`src/rtl/ascon_pkg.sv`:
```
// Shared types and constants for the Ascon permutation control path.
// Holds round-mode and sequencer-state encodings plus the first-round lookup.
package ascon_pkg;

  localparam int NUM_ROUNDS = 12;

  typedef enum logic [1:0] {
    P12 = 2'b00,
    P8  = 2'b01,
    P6  = 2'b10
  } t_round_mode;

  localparam logic [3:0] ROUND_FIRST_P12 = 4'd0;
  localparam logic [3:0] ROUND_FIRST_P8  = 4'd4;
  localparam logic [3:0] ROUND_FIRST_P6  = 4'd6;

  typedef enum logic [1:0] {
    ST_IDLE  = 2'b00,
    ST_LOAD  = 2'b01,
    ST_ROUND = 2'b10,
    ST_DONE  = 2'b11
  } t_ctrl_fsm;

  // Shorter permutations run the tail of the constant table; the reserved
  // encoding 2'b11 falls back to the full p12 schedule.
  function automatic logic [3:0] first_round(input logic [1:0] mode);
    logic [3:0] first;
    case (mode)
      P8:      first = ROUND_FIRST_P8;
      P6:      first = ROUND_FIRST_P6;
      default: first = ROUND_FIRST_P12;
    endcase
    return first;
  endfunction

endpackage

```
`src/rtl/ascon_round_ctrl_round_counter.sv`:
```
// Loadable 4-bit round counter with enable and terminal-count flag.
// Saturates at LAST so the round index can never wrap past the constant table.
module round_counter #(
  parameter int LAST = 11
) (
  input  logic       i_clock,
  input  logic       i_reset_n,
  input  logic       i_load,
  input  logic [3:0] i_load_value,
  input  logic       i_en,
  output logic [3:0] o_count,
  output logic       o_last
);

  logic [3:0] count_q;

  // NOTE: reset is asynchronous so the counter clears even without a running clock.
  always_ff @(posedge i_clock or negedge i_reset_n) begin
    if (!i_reset_n) begin
      count_q <= 4'd0;
    end else if (i_load) begin
      // NOTE: non-blocking assignment keeps every flop updating from pre-edge values.
      count_q <= i_load_value;
    end else if (i_en && !o_last) begin
      count_q <= count_q + 4'd1;
    end
  end

  assign o_count = count_q;
  assign o_last  = (count_q == 4'(LAST));

endmodule

```
`src/rtl/ascon_round_ctrl.sv`:
```
// Round sequencer for the Ascon permutation: loads the state register, then
// steps one round per cycle through p12/p8/p6 and pulses done at the end.
module ascon_round_ctrl #(
  parameter int NUM_ROUNDS = ascon_pkg::NUM_ROUNDS
) (
  input  logic       i_clock,
  input  logic       i_reset_n,
  input  logic       i_start,
  input  logic [1:0] i_mode,
  input  logic       i_stall,
  input  logic       i_abort,
  output logic [3:0] o_round,
  output logic       o_state_sel,
  output logic       o_state_en,
  output logic       o_busy,
  output logic       o_done
);
  import ascon_pkg::*;

  t_ctrl_fsm  state_q;
  t_ctrl_fsm  state_d;
  logic       accept;
  logic       cnt_en;
  logic [3:0] count;
  logic       count_last;

  // A new permutation may only begin while no run is in flight; abort wins.
  assign accept = ((state_q == ST_IDLE) || (state_q == ST_DONE)) && i_start && !i_abort;
  assign cnt_en = (state_q == ST_ROUND) && !i_stall;

  round_counter #(
    .LAST(NUM_ROUNDS - 1)
  ) u_round_counter (
    .i_clock     (i_clock),
    .i_reset_n   (i_reset_n),
    .i_load      (accept),
    .i_load_value(first_round(i_mode)),
    .i_en        (cnt_en),
    .o_count     (count),
    .o_last      (count_last)
  );

  always_ff @(posedge i_clock or negedge i_reset_n) begin
    if (!i_reset_n) begin
      state_q <= ST_IDLE;
    end else begin
      state_q <= state_d;
    end
  end

  always_comb begin
    // NOTE: defaults first so every path assigns every output and no latch is inferred.
    state_d     = state_q;
    o_round     = count;
    o_state_sel = 1'b0;
    o_state_en  = 1'b0;
    o_busy      = 1'b0;
    o_done      = 1'b0;

    case (state_q)
      ST_IDLE: begin
        if (accept) state_d = ST_LOAD;
      end
      ST_LOAD: begin
        o_state_en = 1'b1;
        o_busy     = 1'b1;
        state_d    = ST_ROUND;
      end
      ST_ROUND: begin
        o_state_sel = 1'b1;
        o_state_en  = !i_stall;
        o_busy      = 1'b1;
        if (!i_stall && count_last) state_d = ST_DONE;
      end
      ST_DONE: begin
        o_done  = 1'b1;
        state_d = accept ? ST_LOAD : ST_IDLE;
      end
      default: state_d = ST_IDLE;
    endcase

    if (i_abort) state_d = ST_IDLE;
  end

endmodule

```
`config.mk`:
```
export PLATFORM = asap7
export DESIGN_NAME = ascon_round_ctrl
export DESIGN_NICKNAME = d
export VERILOG_FILES = /design/src/rtl/ascon_pkg.sv /design/src/rtl/ascon_round_ctrl_round_counter.sv /design/src/rtl/ascon_round_ctrl.sv
export SDC_FILE = /design/constraint.sdc
export NUM_CORES = 1
export LEC_CHECK = 0
export BUFFER_PORTS_ARGS = -buffer_cell BUFx3_ASAP7_75t_R
export CORE_ASPECT_RATIO = 1.25
export CORE_UTILIZATION = 29
export CORNER = BC
export CTS_CLUSTER_DIAMETER = 8
export DETAILED_ROUTE_END_ITERATION = 12
export SYNTH_ARGS = -nofsm -noshare
export SYNTH_HDL_FRONTEND = slang
export SYNTH_HIERARCHICAL = 1
export SYNTH_MINIMUM_KEEP_SIZE = 0
export SYNTH_SLANG_ARGS = --single-unit
```
`constraint.sdc`:
```
# times in ps, capacitances in fF
create_clock -name i_clock -period 170 [get_ports i_clock]
set_input_delay 17 -clock i_clock [delete_from_list [all_inputs] [get_ports i_clock]]
set_output_delay 17 -clock i_clock [all_outputs]
set_load 10 [all_outputs]
```
`asap7_excerpts/config.mk`:
```
# Some lines of asap7/config.mk
# The design's config.mk overrides what is set with ?=.
export DONT_USE_CELLS          = *x1p*_ASAP7* *xp*_ASAP7*
export DONT_USE_CELLS          += SDF* ICG*
export IO_PLACER_H             ?= M4
export IO_PLACER_V             ?= M5
export MIN_ROUTING_LAYER       ?= M2
export MIN_CLK_ROUTING_LAYER   ?= M4
export MAX_ROUTING_LAYER       ?= M7
```
`asap7_excerpts/tech.lef`:
```
# Some lines of asap7/lef/asap7_tech_1x_201209.lef
LAYER M1
  TYPE ROUTING ;
  DIRECTION VERTICAL ;
  PITCH 0.036 ;
  WIDTH 0.018 ;
END M1
LAYER M2
  TYPE ROUTING ;
  DIRECTION HORIZONTAL ;
  WIDTH 0.018 ;
  PITCH 0.045 0.036 ;
END M2
LAYER M3
  TYPE ROUTING ;
  DIRECTION VERTICAL ;
  PITCH 0.036 ;
  WIDTH 0.018 ;
END M3
LAYER M4
  TYPE ROUTING ;
  DIRECTION HORIZONTAL ;
  PITCH 0.048 ;
  WIDTH 0.024 ;
END M4
LAYER M5
  TYPE ROUTING ;
  DIRECTION VERTICAL ;
  PITCH 0.048 ;
  WIDTH 0.024 ;
END M5
LAYER M6
  TYPE ROUTING ;
  DIRECTION HORIZONTAL ;
  PITCH 0.064 ;
  WIDTH 0.032 ;
END M6
LAYER M7
  TYPE ROUTING ;
  DIRECTION VERTICAL ;
  PITCH 0.064 ;
  WIDTH 0.032 ;
  TYPE ROUTING ;
  DIRECTION VERTICAL ;
END M7
# Some lines of asap7/lef/asap7sc7p5t_28_R_1x_220121a.lef
SITE asap7sc7p5t
  CLASS CORE ;
  SIZE 0.054 BY 0.270 ;
END asap7sc7p5t
```
`asap7_excerpts/setRC.tcl`:
```
# Some lines of asap7/setRC.tcl
# Resistance in kohm and capacitance in fF, per um of wire. Final timing uses extracted values instead.
set_layer_rc -layer M2 -resistance 4.62311E-02 -capacitance 1.84542E-01
set_layer_rc -layer M3 -resistance 3.63251E-02 -capacitance 1.53955E-01
set_layer_rc -layer M4 -resistance 2.03083E-02 -capacitance 1.89434E-01
set_layer_rc -layer M5 -resistance 1.93005E-02 -capacitance 1.71593E-01
set_layer_rc -layer M6 -resistance 1.18619E-02 -capacitance 1.76146E-01
set_layer_rc -layer M7 -resistance 1.25311E-02 -capacitance 1.47030E-01
set_wire_rc -signal -resistance 3.23151E-02 -capacitance 1.73323E-01
set_wire_rc -clock -resistance 5.13971E-02 -capacitance 1.44549E-01
```
`asap7_excerpts/cells.lib`:
```
/* Excerpt of the cell library that the flow read, with its values unchanged. It holds, for a
   selection of cell families, the type with the most total area after synthesis of run 1. It also
   covers part of the worst setup path after synthesis of run 1. Delay tables are given for some
   arcs of that path, cut to the rows and columns near its slews and loads. Where several tables fit
   an arc's edges, the slowest sets its delay; tables that set no delay on this path are left out.
   Further tables are examples, with their first few index points only. All files have the units and
   conditions of the first. Everything else is left out. */
/* asap7/lib/NLDM/asap7sc7p5t_AO_RVT_FF_nldm_211120.lib.gz */
library (asap7sc7p5t_AO_RVT_FF_nldm_211120) {
  delay_model : table_lookup;
  capacitive_load_unit (1,ff);
  leakage_power_unit : "1pW";
  time_unit : "1ps";
  voltage_unit : "1V";
  nom_temperature : 0;
  nom_voltage : 0.77;
  operating_conditions (PVT_0P77V_0C) {
    process : 1;
    temperature : 0;
    voltage : 0.77;
  }
  lu_table_template (delay_template_7x7_x1) {
    variable_1 : input_net_transition;
    variable_2 : total_output_net_capacitance;
  }
  cell (AO221x2_ASAP7_75t_R) {
    area : 0.16038;
    pin (Y) {
      direction : output;
      function : "(A1 * A2) + (B1 * B2) + (C)";
      timing () {
        related_pin : "C";
        timing_sense : positive_unate;
        timing_type : combinational;
        when : "(A1 * !A2 * !B1 * !B2)";
        cell_rise (delay_template_7x7_x1) {
          index_1 ("10, 20");
          index_2 ("1.44, 2.88");
          values ( \
            "17.3737, 19.8283", \
            "20.392, 22.8311" \
          );
        }
      }
    }
    pin (A1) {
      direction : input;
      capacitance : 0.523944;
      rise_capacitance : 0.516695;
      fall_capacitance : 0.523944;
    }
    pin (A2) {
      direction : input;
      capacitance : 0.489429;
      rise_capacitance : 0.487333;
      fall_capacitance : 0.489429;
    }
    pin (B1) {
      direction : input;
      capacitance : 0.570629;
      rise_capacitance : 0.570541;
      fall_capacitance : 0.570629;
    }
    pin (B2) {
      direction : input;
      capacitance : 0.537131;
      rise_capacitance : 0.537131;
      fall_capacitance : 0.532441;
    }
    pin (C) {
      direction : input;
      capacitance : 0.533998;
      rise_capacitance : 0.526702;
      fall_capacitance : 0.533998;
    }
  }
}
/* asap7/lib/NLDM/asap7sc7p5t_INVBUF_RVT_FF_nldm_220122.lib.gz */
library (asap7sc7p5t_INVBUF_RVT_FF_nldm_211120) {
  lu_table_template (delay_template_7x7_x1) {
    variable_1 : input_net_transition;
    variable_2 : total_output_net_capacitance;
  }
  cell (INVx1_ASAP7_75t_R) {
    area : 0.04374;
    leakage_power () {
      value : 32.6162;
    }
    pin (Y) {
      direction : output;
      function : "!A";
    }
    pin (A) {
      direction : input;
      capacitance : 0.683716;
      rise_capacitance : 0.683678;
      fall_capacitance : 0.683716;
    }
  }
  cell (INVx2_ASAP7_75t_R) {
    area : 0.05832;
    pin (Y) {
      direction : output;
      function : "!A";
      timing () {
        related_pin : "A";
        timing_sense : negative_unate;
        timing_type : combinational;
        cell_rise (delay_template_7x7_x1) {
          index_1 ("20, 40");
          index_2 ("2.88, 5.76, 11.52");
          values ( \
            "11.2629, 15.8389, 23.4689", \
            "14.9511, 21.1601, 30.3434" \
          );
        }
      }
    }
    pin (A) {
      direction : input;
      capacitance : 1.32045;
      rise_capacitance : 1.31949;
      fall_capacitance : 1.32045;
    }
  }
}
/* asap7/lib/NLDM/asap7sc7p5t_SIMPLE_RVT_FF_nldm_211120.lib.gz */
library (asap7sc7p5t_SIMPLE_RVT_FF_nldm_250407) {
  lu_table_template (delay_template_7x7) {
    variable_1 : input_net_transition;
    variable_2 : total_output_net_capacitance;
  }
  power_lut_template (power_template_7x7) {
    variable_1 : input_transition_time;
    variable_2 : total_output_net_capacitance;
  }
  cell (AND3x1_ASAP7_75t_R) {
    area : 0.08748;
    pin (Y) {
      direction : output;
      function : "(A * B * C)";
      timing () {
        related_pin : "C";
        timing_sense : positive_unate;
        timing_type : combinational;
        cell_fall (delay_template_7x7) {
          index_1 ("20, 40");
          index_2 ("2.88, 5.76");
          values ( \
            "21.5274, 28.2997", \
            "25.6933, 32.5355" \
          );
        }
      }
    }
    pin (A) {
      direction : input;
      capacitance : 0.653322;
      rise_capacitance : 0.652422;
      fall_capacitance : 0.653322;
    }
    pin (B) {
      direction : input;
      capacitance : 0.612447;
      rise_capacitance : 0.612447;
      fall_capacitance : 0.601276;
    }
    pin (C) {
      direction : input;
      capacitance : 0.645417;
      rise_capacitance : 0.645417;
      fall_capacitance : 0.633478;
    }
  }
  cell (AND3x4_ASAP7_75t_R) {
    area : 0.20412;
    cell_leakage_power : 168.455;
    leakage_power () {
      value : 168.455;
    }
    pin (Y) {
      direction : output;
      function : "(A * B * C)";
      internal_power () {
        related_pin : "C";
        rise_power (power_template_7x7) {
          index_1 ("5, 10, 20");
          index_2 ("2.88, 5.76");
          values ( \
            "1.04964, 1.07106", \
            "1.04127, 1.06358", \
            "1.03148, 1.04987" \
          );
        }
      }
    }
    pin (A) {
      direction : input;
      capacitance : 1.08526;
      rise_capacitance : 1.08323;
      fall_capacitance : 1.08526;
    }
    pin (B) {
      direction : input;
      capacitance : 1.04071;
      rise_capacitance : 1.04071;
      fall_capacitance : 1.00843;
    }
    pin (C) {
      direction : input;
      capacitance : 1.07619;
      rise_capacitance : 1.07619;
      fall_capacitance : 1.0428;
    }
  }
  cell (AND5x1_ASAP7_75t_R) {
    area : 0.11664;
    pin (Y) {
      direction : output;
      function : "(A * B * C * D * E)";
      timing () {
        related_pin : "C";
        timing_sense : positive_unate;
        timing_type : combinational;
        cell_rise (delay_template_7x7) {
          index_1 ("10, 20, 40");
          index_2 ("5.76, 11.52, 23.04");
          values ( \
            "42.8791, 58.7997, 89.2705", \
            "44.4403, 60.3535, 90.8422", \
            "47.2935, 63.2605, 93.7601" \
          );
        }
      }
    }
    pin (A) {
      direction : input;
      capacitance : 0.565781;
      rise_capacitance : 0.563914;
      fall_capacitance : 0.565781;
    }
    pin (B) {
      direction : input;
      capacitance : 0.521039;
      rise_capacitance : 0.521039;
      fall_capacitance : 0.510908;
    }
    pin (C) {
      direction : input;
      capacitance : 0.519626;
      rise_capacitance : 0.519626;
      fall_capacitance : 0.508592;
    }
    pin (D) {
      direction : input;
      capacitance : 0.519304;
      rise_capacitance : 0.519304;
      fall_capacitance : 0.507665;
    }
    pin (E) {
      direction : input;
      capacitance : 0.560405;
      rise_capacitance : 0.560405;
      fall_capacitance : 0.547897;
    }
  }
  cell (XNOR2x1_ASAP7_75t_R) {
    area : 0.17496;
    pin (Y) {
      direction : output;
      function : "(A * B) + (!A * !B)";
      timing () {
        related_pin : "B";
        timing_sense : positive_unate;
        timing_type : combinational;
        when : "A";
        cell_fall (delay_template_7x7) {
          index_1 ("40, 80");
          index_2 ("1.44, 2.88");
          values ( \
            "23.4853, 26.6843", \
            "29.4802, 32.7527" \
          );
        }
      }
    }
    pin (A) {
      direction : input;
      capacitance : 1.68122;
      rise_capacitance : 1.63658;
      fall_capacitance : 1.68122;
    }
    pin (B) {
      direction : input;
      capacitance : 1.69924;
      rise_capacitance : 1.68495;
      fall_capacitance : 1.69924;
    }
  }
}
/* asap7/lib/NLDM/asap7sc7p5t_SEQ_RVT_FF_nldm_220123.lib */
library (asap7sc7p5t_SEQ_RVT_FF_nldm_220123) {
  lu_table_template (delay_template_7x7) {
    variable_1 : input_net_transition;
    variable_2 : total_output_net_capacitance;
  }
  power_lut_template (passive_power_template_7x1) {
    variable_1 : input_transition_time;
  }
  cell (DFFASRHQNx1_ASAP7_75t_R) {
    area : 0.37908;
    leakage_power () {
      value : 190.671;
    }
    pin (QN) {
      direction : output;
      function : "IQN";
      timing () {
        related_pin : "CLK";
        timing_sense : non_unate;
        timing_type : rising_edge;
        cell_fall (delay_template_7x7) {
          index_1 ("5, 10, 20");
          index_2 ("2.88, 5.76, 11.52, 23.04");
          values ( \
            "46.7566, 56.3899, 71.9257, 99.6584", \
            "48.2945, 57.9249, 73.4601, 101.169", \
            "51.0991, 60.73, 76.2625, 103.966" \
          );
        }
      }
    }
    pin (CLK) {
      direction : input;
      capacitance : 0.503152;
      rise_capacitance : 0.503152;
      fall_capacitance : 0.502958;
      internal_power () {
        when : "(!D * !RESETN * !SETN * !QN)";
        rise_power (passive_power_template_7x1) {
          index_1 ("5, 10, 20");
          values ( \
            "0.3345, 0.32966, 0.324972" \
          );
        }
      }
    }
    pin (D) {
      direction : input;
      capacitance : 0.623429;
      rise_capacitance : 0.623429;
      fall_capacitance : 0.620511;
    }
    pin (RESETN) {
      direction : input;
      capacitance : 0.802909;
      rise_capacitance : 0.802909;
      fall_capacitance : 0.800303;
    }
    pin (SETN) {
      direction : input;
      capacitance : 1.16446;
      rise_capacitance : 1.16211;
      fall_capacitance : 1.16446;
    }
    ff (IQN,IQNN) {
      clear : "!SETN";
      clocked_on : "CLK";
      next_state : "!D";
      preset : "!RESETN";
    }
  }
}
```
# Yosys cells after proc, flatten, opt, wreduce, memory -nomap -nowiden
# Cells that the tools add are included.
[word_totals]
reg_bits = 6
word_cells = 36
output_inout_bits = 8
inputBits = 7
[op_classes]
n_reduce_logical = 13
n_eq_ne = 8
n_addsub = 1
n_mux = 12
[op_table]
columns = ["cell", "n"]
rows = [
  ["$mux W4", 2],
  ["$pmux W2 S4", 1],
  ["$eq A2 B2 Y1 const B", 3],
  ["$mux W2", 3],
  ["$pmux W3 S2", 1],
  ["$logic_and A1 B1 Y1", 5],
  ["$add A4 B1 Y4 const B", 1],
  ["$eq A2 B1 Y1 const B", 2],
  ["$eq A4 B4 Y1 const B", 1],
  ["$mux W1", 4],
  ["$logic_not A1 Y1", 3],
  ["$ne A3 B2 Y1 const B", 1],
  ["$ne A3 B3 Y1 const B", 1],
  ["$logic_not A2 Y1", 1],
  ["$pmux W1 S2", 1],
  ["$reduce_and A2 Y1", 1],
  ["$reduce_bool A2 Y1", 1],
  ["$reduce_or A2 Y1", 1],
  ["$logic_or A1 B1 Y1", 1],
]

# Logic depth before layout (Yosys ltp)
# Gate-level depths: netlist of run 1.
[depth]
depth_word = 7
depth_mapped = 5
ltp_nobuf = 5

# Modules after synthesis
# The synthesis of run 1 kept the hierarchy.
[modules_own_cells]
columns = ["mod", "seq_area_each_um2", "cells_each", "n_inst", "area_each_um2"]
rows = [
  ["round_counter", 1.516, 31, 1, 4.170],
  ["ascon_round_ctrl", 0.758, 23, 1, 2.639],
]

# Least setup slack after synthesis of run 1
# Ideal clock, no wire load.
[synth_path]
path_type = "register -> register"
start = "register state_q[0]"
end = "register u_round_counter.count_q[2] (netlist: u_round_counter/o_count[2])"
period_less_slack_ps = 189.9
path_slack_ps = -19.9
required_time_ps = 155.1
setup_time_ps = 14.9
path_stages_with_launch = 6
n_path_buf = 0
t_arrival_ps = 175.0
cell_sequence = "DFFASRHQNx1 XNOR2x1 AND3x1 INVx2 AND5x1 AO221x2"
[synth_between]
elab_chain_len = 5
word_cells_on_any_way = 10
cone_classes = "2 x eq/ne; 1 x mux; 7 x reduce/logical"
[synth_lines]
columns = ["element", "line", "text"]
rows = [
  ["start: declaration", "ascon_round_ctrl.sv:20", "t_ctrl_fsm state_q;"],
  ["start signal: assignment", "ascon_round_ctrl.sv:47", "state_q <= state_d;"],
  ["$eq A2 B2 Y1 or $logic_not A2 Y1 (tied branches)", "ascon_round_ctrl.sv:28", "assign accept = ((state_q == ST_IDLE) || (state_q == ST_DONE)) && i_start && !i_abort;"],
  ["$logic_or A1 B1 Y1 *", "ascon_round_ctrl.sv:28", ""],
  ["$logic_and A1 B1 Y1 * (2 in a row)", "ascon_round_ctrl.sv:28", ""],
  ["via accept", "ascon_round_ctrl.sv:22", "logic accept;"],
  ["$mux W4 or $reduce_bool A2 Y1 (tied branches)", "n/a", ""],
  ["end signal: assignment", "ascon_round_ctrl_round_counter.sv:23", "count_q <= i_load_value;"],
  ["end signal: assignment", "ascon_round_ctrl_round_counter.sv:25", "count_q <= count_q + 4'd1;"],
  ["end: declaration", "ascon_round_ctrl_round_counter.sv:15", "logic [3:0] count_q;"],
]
# The timed path passes the listed nets; every way through them passes the cells marked *.
# A chain may end at the register's enable or synchronous reset.

# Worst setup path after layout of run 1
[layout_path]
start = "register state_q[0]"
end = "register u_round_counter.count_q[0] (netlist: u_round_counter/o_count[0])"
# The elaborated chain is that of the path after synthesis.

# Cells and area after synthesis of run 1, for the excerpt's cell types
[synth_cells_by_type]
columns = ["cell_type", "n", "total_area_um2"]
rows = [
  ["DFFASRHQNx1", 6, 2.274],
  ["AND3x4", 2, 0.408],
  ["INVx1", 8, 0.350],
  ["INVx2", 5, 0.292],
  ["AND3x1", 3, 0.262],
  ["AND5x1", 2, 0.233],
  ["XNOR2x1", 1, 0.175],
  ["AO221x2", 1, 0.160],
  ["types not in the excerpt (17)", 26, 2.654],
  ["all cells", 54, 6.809],
]

# Slew, load and delay along the worst setup path after synthesis of run 1
# Ideal clock, no wire load.
[synth_path_start]
path_type = "register -> register"
launch_clk_at_ps = 0.0
[synth_path_arcs]
columns = ["cell_type", "arc", "edge_in_out", "input_slew_ps", "load_fF", "cell_delay_ps"]
rows = [
  ["DFFASRHQNx1", "CLK -> QN", "rise -> fall", 0.0, 7.40, 59.3],
  ["XNOR2x1", "B -> Y", "fall -> fall", 47.9, 2.42, 26.9],
  ["AND3x1", "C -> Y", "fall -> fall", 21.8, 5.15, 27.2],
  ["INVx2", "A -> Y", "fall -> rise", 27.2, 4.37, 15.3],
  ["AND5x1", "C -> Y", "rise -> rise", 19.1, 0.53, 29.8],
  ["AO221x2", "C -> Y", "rise -> rise", 11.8, 0.62, 16.5],
]
[synth_capture]
t_arrival_ps = 175.0
required_time_ps = 155.1
path_slack_ps = -19.9

==> run metrics, run 1 <==
FMAX=6.01 GHz; die area=47.0 um2; Initial Util=0.311; worst reg-to-reg path cell count=6; DR WL M3=roughly 70 um; drt via density=around 4.6; Layout Nets=100; first-pass GRT wire length=238 um; ys async rst share=1.00; Max VDD drop=0.00664 V; RR Endpoint=u_round_counter/o_count[0]; Final Hold Fails=0; GRT Total Usage=0.0402; post-synthesis register bit count=6; WP buf/inv=2; largest stage delay on the critical path=roughly 42 ps; Post-synth top cells=INVx1 (8), DFFASRHQNx1 (6), INVx2 (5); Synth top area share=0.334; DRC=0; vias in the first global route=587; Mapped Avg Cell Area=around 0.13 um2; r2r setup slk=roughly 3.5 ps; largest net degree at the start of global routing=8; grt ovf=0; CTS Buf Count=3; Ys Warns=33; Sink Count=6; top-count cell post-synth=INVx1; fin area=around 11 um2; pins over their slew limit=0; M4 wire len=between 10 and 15 um; worst-margin pin slew=38.1 ps; period utilization=0.979; top cells by area, synth=DFFASRHQNx1 (33%), AND3x4 (6.0%), INVx1 (5.1%); unrepaired setup endpoints after global routing=no; Worst Clk Skew=roughly 1.2 ps; Critical Path Sink Type=register; RePlAce Congestion=0.458; M2 Wirelength=56 um; Worst Hold Class=in2async; vias after detailed routing=594; Clk Latency, worst-skew pair=approximately 26 ps; dpl cells=116; Fillers=135; drt first pass iters=2; maxcap violations=0; Core Region=roughly 22 um2; Post-Syn Instances=54; IO Port Bufs=14; largest area contributor in the netlist=DFFASRHQNx1; Synth Cell Area=6.81 um2; Top delay family on crit path=simple AND/OR/NAND/NOR gates; FF-to-FF Start=state_q[0]; critical path data required time=191 ps; Initial DRC Count=9; Slew HR=0.881; post-synth cell types=25; CP Class=reg2reg; most common flop cell mapped by yosys=DFFASRHQNx1; Final HPWL DP=116 um; Tmin final=166 ps; root buffer cell=BUFx2; status=finished clean; CTS tree=done; critical-path maximum fanout=5; synthesis-to-layout area growth=65.7%; clk buf depth=2; # setup viols final=0; Die Height=7.42 um; Leakage=6.44 nW; CTS clk-pin slew, worst paths=~9.0 ps; CP max stage cell=DFFASRHQNx1; Row Count=19; worst path cell trace=BUFx3 -> XNOR2x1 -> AND3x4 -> BUFx6f -> OR3x1 -> OA211x2; Die Wd=6.33 um; CP Data Arrival Time=188 ps; antenna-violating nets left=0; Ports=15; wire per inst=around 1.1 um; final std cells w/o fill=129; pwr/cell area=approximately 30000 nW/um2; CP startpoint kind=register; share of post-route cells with drive strength above 1=0.582; overall routed net length=~150 um; post-synthesis sequential area ratio=0.334; antenna fix cells=0; area post-placement=9.94 um2; CTS H-Tree Depth=1
repair_timing:
action / CTS / global route
pin swaps: 0 / 3
hold endpoints to repair: 7 / 0
hold buffers: 3 / 0
setup buffers: 3 / 4
setup endpoints to repair: 1 / 3
resized for setup: 1 / 4
worst min-delay path: cells and delay by family:
family | cells | cell delay (ps)
buffers and inverters | 3 | 39
how the worst max path moves through the flow:
stage	to	start	cells after the start
final	u_round_counter/o_count[0]	state_q[0]	6
after detailed placement	u_round_counter/o_count[3]	state_q[1]	6
after floorplan	u_round_counter/o_count[2]	state_q[0]	5
after global placement	u_round_counter/o_count[3]	state_q[1]	6
after global routing	o_state_en	state_q[1]	5
after CTS	o_state_en	state_q[0]	4
cells by family after synthesis:
kind of cell | count (synthesis) | synth area share
and+or+nand+nor | 22 | 0.347
DFF | 6 | 0.334
other | 3 | 0.0193
xor gates and xnor gates | 2 | 0.0493
AOI/OAI and AO/OA | 8 | 0.156
buffers and inverters | 13 | 0.0942
registers in the layout (all words and copies together) (netlist names):
signal / flops
u_round_counter/o_count: 4
state_q: 2
layout make-up:
cell class	instances	area, um2	share of cell area
clock buffers	3	0.219	0.0194
repair buffers	29	2.61	0.231
inverters	13	0.671	0.0594
tie cells	8	0.350	0.0310
multi-input cells	32	4.05	0.359
well taps	38	1.11	0.0982
flip-flops and latches	6	2.27	0.202
power breakdown:
group          switching [W]  internal, W  leakage [nW]
Sequential         0.0000158    0.0000659         0.694
Clock              0.0000177    0.0000234         0.130
Combinational       0.000126    0.0000917          5.62
Total               0.000160     0.000181          6.44
routing by layer:
| metal | GRT usage | vias up | share of wire |
|---|---|---|---|
| M1 | - | 242 | - |
| M2 | 0.0828 | 311 | 0.39 |
| M3 | 0.0744 | 33 | 0.48 |
| M4 | 0.0200 | 8 | 0.090 |
| M5 | 0.0211 | 0 | 0.028 |
| M6 | 0 | 0 | 0 |
| M7 | 0 | - | 0 |
through the flow:
stage | setup WS (ps) | util | hold WS, ps | TNS (ps) | power [W]
floorplan | -10.0 | - | 0.0965 | -15.9 | 0.000227
global placement | 9.51 | 0.454 | 15.8 | 0 | 0.000281
detailed placement | 7.10 | 0.454 | 15.8 | 0 | 0.000282
CTS | 1.57 | 0.488 | 8.56 | 0 | 0.000330
global route | 0.298 | 0.516 | 7.83 | 0 | 0.000353
finish | 3.52 | 0.516 | 8.62 | 0 | 0.000341
placed cells by master, fill, tap and decap left out, drive strengths merged, types with 2 or more instances in the layout:
master     Yosys  final
AND5           2      2
NOR2           5      5
NAND2          2      2
TIEHI          2      6
BUF            0     32
TIELO          1      2
AND3           5      5
OR3            2      2
OA211          2      2
AO21           2      2
INV           13     13
DFFASRHQN      6      6
AND2           3      3
Power figures use the tool's default switching activity.
==> run 2, diff against run 1 <==
--- a/config.mk
+++ b/config.mk
@@ -7,6 +7,7 @@
 export LEC_CHECK = 0
 export BUFFER_PORTS_ARGS = -buffer_cell BUFx3_ASAP7_75t_R
 export CORE_ASPECT_RATIO = 1.25
+export CORE_MARGIN = 0.75
 export CORE_UTILIZATION = 29
 export CORNER = BC
 export CTS_CLUSTER_DIAMETER = 8
==> run 2 against run 1 <==
The run now ends with negative setup slack unresolved. Sequential power rose by 3.4%. Fmax shrank 2.3%. Clock power up 3%. Hold slack got worse by 1.2 ps. Wire length fell by 0.69%. Register-to-register slack got worse by 4 ps. Sequential share of layout area down 0.16 points. Clock-buffer cell count did not move. Final cell count rose by 0.78%. Non-clock buffer count is 1 higher. Combinational power hardly changed. Critical endpoint is now u_round_counter/o_count[2]. Largest power group unchanged.
==> run metrics, run 2 (synthesized netlist as in run 1, its figures left out) <==
synthesis-to-layout area growth=67.0%; Comb pwr share=0.631; dpl ws=7.32 ps; Sw Share=0.470; most frequent cells in the layout=BUFx3 (25), INVx1 (8), BUFx2 (6), DFFASRHQNx1 (6), TIEHIx1 (6); Layout Nets=101; Fillers=131; RePlAce Congestion=0.464; Final HPWL DP=112 um; DR WL M3=75 um; Register Area=roughly 2.3 um2; M4 wire len=12 um; Sink Count=6; clock power share=0.123; Row Count=19; Slew HR=0.879; antenna fix cells=0; total power=about 0.00034 W; Max VDD drop=0.00661 V; worst-margin pin slew=between 30 and 40 ps; CTS tree=done; Leakage=6.52 nW; DRC=0; unrepaired setup endpoints after global routing=yes; wire per inst=1.11 um; Final Hold Fails=0; P_sw=0.000162 W; Ports=15; CTS clk-pin slew, worst paths=10 ps; Internal=0.000182 W; root buffer cell=BUFx2; # setup viols final=1; share of post-route cells with drive strength above 1=0.587; Flop pwr share=0.246; overall routed net length=144 um; CP Data Arrival Time=183 ps; Clk Latency, worst-skew pair=about 27 ps; CTS H-Tree Depth=1; crit path from=state_q[0]; status=finished with violations; pwr/cell area=30200 nW/um2; CTS Buf Count=3; clk buf depth=2; die area=between 40 and 50 um2; CP startpoint kind=register; critical-path maximum fanout=6; Core Region=22.2 um2; GRT Total Usage=0.0472; failing checks=negative setup slack; IO Port Bufs=14; Critical Path Sink Type=register; maxcap violations=0; drt first pass iters=4; most common cell after layout, fill and taps aside=BUFx3; Die Wd=between 5 and 6 um; first-pass GRT wire length=230 um; largest net degree at the start of global routing=8; FF-to-FF Start=state_q[0]; drt via density=4.60; final core utilization=0.513; M2 Wirelength=51 um; Tmin final=170 ps; vias in the first global route=562; r2r setup slk=-0.4 ps; dpl cells=116; FMAX=5.87 GHz; critical path data required time=183 ps; Worst Clk Skew=1.53 ps; CP Class=reg2reg; final std cells w/o fill=130; vias after detailed routing=598; area occupied by multi-input gates=roughly 4.1 um2; pins over their slew limit=0; Worst Hold Class=in2async; grt ovf=0; max reg flops=4; Initial DRC Count=9; worst setup margin=-0.354 ps; Initial Util=0.307; Die Height=roughly 7 um; antenna-violating nets left=0; period utilization=1.00
-- run 2: final timing paths --
kind                                               to  depth (start not counted)
min in group i_clock                       state_q[1]                          3
max                        u_round_counter/o_count[2]                          6
min                        u_round_counter/o_count[1]                          3
max in group asynchronous                  state_q[0]                          3
max reg2reg                u_round_counter/o_count[2]                          6
min reg2reg                u_round_counter/o_count[3]                          2
-- run 2: stage by stage --
step	hold WS [ps]	TNS [ps]	instance area, um2
detailed placement	15.5	0	9.94
global placement	15.4	0	9.94
finish	7.44	-0.354	11.4
floorplan	0.0965	-15.9	7.17
CTS	8.25	0	10.7
global route	7.84	-9.39	11.4
-- run 2: cell type report --
cell class / instances / share of cell area
Timing Repair Buffer: 30 / 0.237
Sequential cell: 6 / 0.200
Multi-Input combinational cell: 32 / 0.356
Tie cell: 8 / 0.0308
Tap cell: 38 / 0.0974
Inverter: 13 / 0.0590
Clock buffer: 3 / 0.0192
-- run 2: power groups by stage --
stage | Clock [W] | Combinational [W] | Sequential (W)
after detailed placement | 0 | 0.000197 | 0.0000845
after floorplan | 0 | 0.000135 | 0.0000915
final | 0.0000423 | 0.000217 | 0.0000845
after global placement | 0 | 0.000196 | 0.0000842
after CTS | 0.0000422 | 0.000205 | 0.0000829
after global routing | 0.0000445 | 0.000225 | 0.0000850
-- run 2: repair_timing --
action | CTS | global route
hold buffers | 3 | 0
setup buffers | 3 | 5
pin swaps | 0 | 2
endpoints found under the setup margin | 1 | 3
hold endpoints to repair | 7 | 0
resized for setup | 1 | 4
-- run 2: per-layer routing --
metal | track usage | up-vias | share of wire
M5 | 0.0265 | 0 | 0.035
M6 | 0 | 0 | 0
M2 | 0.0877 | 309 | 0.35
M1 | - | 244 | -
M4 | 0.0233 | 9 | 0.083
M3 | 0.0942 | 36 | 0.52
M7 | 0 | - | 0
-- run 2: critical path, cell delays in order (launching register included) --
cell and delay, ps:
DFFASRHQNx1 42, BUFx3 18, XNOR2x1 18, AND3x4 25, INVx4 8, AND5x2 28
AO221x2 17
==> run 3, diff against run 2 <==
--- a/config.mk
+++ b/config.mk
@@ -12,6 +12,7 @@
 export CORNER = BC
 export CTS_CLUSTER_DIAMETER = 8
 export DETAILED_ROUTE_END_ITERATION = 12
+export SETUP_SLACK_MARGIN = 2.0
 export SYNTH_ARGS = -nofsm -noshare
 export SYNTH_HDL_FRONTEND = slang
 export SYNTH_HIERARCHICAL = 1
==> run 3 against run 2 <==
The run still ends with negative setup slack unresolved. First-iteration DRC count shrank 33%. Setup slack lost 0.39 ps. Global-route usage grew 0.15 points. Die area is the same. Final area grew 1.0%. Final cell count grew 0.77%. Via count grew 0.17%. Critical path depth is the same. Largest cell class unchanged. Largest power group unchanged.
==> run metrics, run 3 (synthesized netlist as in run 1, its figures left out) <==
status=finished with violations; failing checks=negative setup slack; most frequent cells in the layout=BUFx3 (25), INVx1 (8), BUFx2 (6), DFFASRHQNx1 (6), TIEHIx1 (6); Sink Count=6; M2 Wirelength=51 um; antenna fix cells=0; M4 wire len=11 um; worst setup margin=-0.740 ps; CP Class=reg2reg; final std cells w/o fill=131; Core Region=22.2 um2; Final Hold Fails=0; RePlAce Congestion=between 0.4 and 0.5; vias in the first global route=576; Die Wd=5.83 um; GRT Total Usage=0.0486; drt via density=4.57; CTS tree=done; pins over their slew limit=0; CP Data Arrival Time=between 150 and 200 ps; critical-path maximum fanout=6; IO Port Bufs=14; Max VDD drop=~0.0066 V; Tmin final=171 ps; Comb pwr share=0.634; overall routed net length=143 um; largest net degree at the start of global routing=8; worst reg-to-reg path cell count=6; Internal=0.000183 W; maxcap violations=0; Die Height=6.92 um; clk buf depth=2; clock power share=0.122; Fillers=between 100 and 150; Initial Util=0.307; Slew HR=0.885; synthesis-to-layout area growth=68.7%; Worst Hold Class=in2async; FF-to-FF Start=state_q[0]; Flop pwr share=0.244; RR Endpoint=u_round_counter/o_count[2]; worst-margin pin slew=36.7 ps; Initial DRC Count=6; Worst Clk Skew=approximately 1.5 ps; root buffer cell=BUFx2; P_sw=roughly 0.00016 W; die area=40.3 um2; Row Count=19; DR WL M3=75 um; pwr/cell area=30000 nW/um2; wire per inst=1.09 um; # setup viols final=1; area post-placement=around 10 um2; FMAX=5.86 GHz; CTS H-Tree Depth=1; DRC=0; share of post-route cells with drive strength above 1=0.591; dpl cells=~120; dpl ws=about 7.3 ps; unrepaired setup endpoints after global routing=yes; most common cell after layout, fill and taps aside=BUFx3; Final HPWL DP=between 100 and 150 um; Layout Nets=102; crit path from=state_q[0]; Clk Latency, worst-skew pair=27 ps; r2r setup slk=-0.7 ps; critical path data required time=183 ps; max reg flops=4; Ports=15; antenna-violating nets left=0; grt ovf=0; first-pass GRT wire length=~240 um; CTS Buf Count=3; period utilization=1.00; Leakage=6.63 nW; vias after detailed routing=599; Critical Path Sink Type=register; top layer in use=M5; Sw Share=0.469; fin area=11.5 um2; CTS clk-pin slew, worst paths=10 ps; CP startpoint kind=register; drt first pass iters=4
[run 3: cell types whose count changed in the layout (fill, tap and decap cells not counted), sizes merged]
cell  delta
BUF      +1
[run 3: cell type report]
cell class | instances | area (um2) | share of cell area
Clock buffer | 3 | 0.219 | 0.0190
Tie cell | 8 | 0.350 | 0.0305
Timing Repair Buffer | 31 | 2.81 | 0.245
Sequential cell | 6 | 2.27 | 0.198
Tap cell | 38 | 1.11 | 0.0964
Multi-Input combinational cell | 32 | 4.05 | 0.353
Inverter | 13 | 0.671 | 0.0584
[run 3: worst max-delay path, cell delays in order (launching register included)]
cell,delay [ps]
DFFASRHQNx1,43
BUFx3,18
XNOR2x1,18
AND3x4,25
INVx4,8
AND5x2,28
AO221x2,17
[run 3: how the worst max path moves through the flow]
stage / cells past startpoint / slack [ps] / to
2_1_floorplan: 5 / -10 / u_round_counter/o_count[2]
3_3_place_gp: 6 / 10 / u_round_counter/o_count[3]
3_5_place_dp: 6 / 7 / u_round_counter/o_count[3]
4_1_cts: 6 / 2 / u_round_counter/o_count[2]
5_1_grt: 6 / -6 / u_round_counter/o_count[2]
6_report: 6 / -0.7 / u_round_counter/o_count[2]
[run 3: repair_timing]
item / 4_1_cts / 5_1_grt
hold buffers: 3 / 0
hold endpoints to repair: 7 / 0
gates resized for setup: 1 / 5
setup buffers: 4 / 5
setup endpoints to repair: 1 / 3
cloned: 0 / 0
pin swaps: 0 / 3
[run 3: metrics by stage]
stage / setup TNS, ps / power (W) / hold WS (ps) / util
after floorplan: -15.9 / 0.000227 / 0.0965 / -
after global placement: 0 / 0.000281 / 15.4 / 0.449
after detailed placement: 0 / 0.000281 / 15.5 / 0.449
after CTS: 0 / 0.000331 / 8.25 / 0.486
after global routing: -11.4 / 0.000356 / 7.84 / 0.518
final: -0.740 / 0.000345 / 7.34 / 0.518
[run 3: layer usage]
metal,GRT usage,vias to the layer above
M2,0.0877,316
M3,0.100,28
M7,0,-
M1,-,246
M4,0.0233,9
M6,0,0
M5,0.0265,0
[run 3: power groups by stage]
stage / clock (W) / sequential, W / combinational [W]
global route: 0.0000445 / 0.0000849 / 0.000227
floorplan: 0 / 0.0000915 / 0.000135
CTS: 0.0000422 / 0.0000829 / 0.000206
detailed placement: 0 / 0.0000845 / 0.000197
global placement: 0 / 0.0000842 / 0.000196
finish: 0.0000423 / 0.0000841 / 0.000219
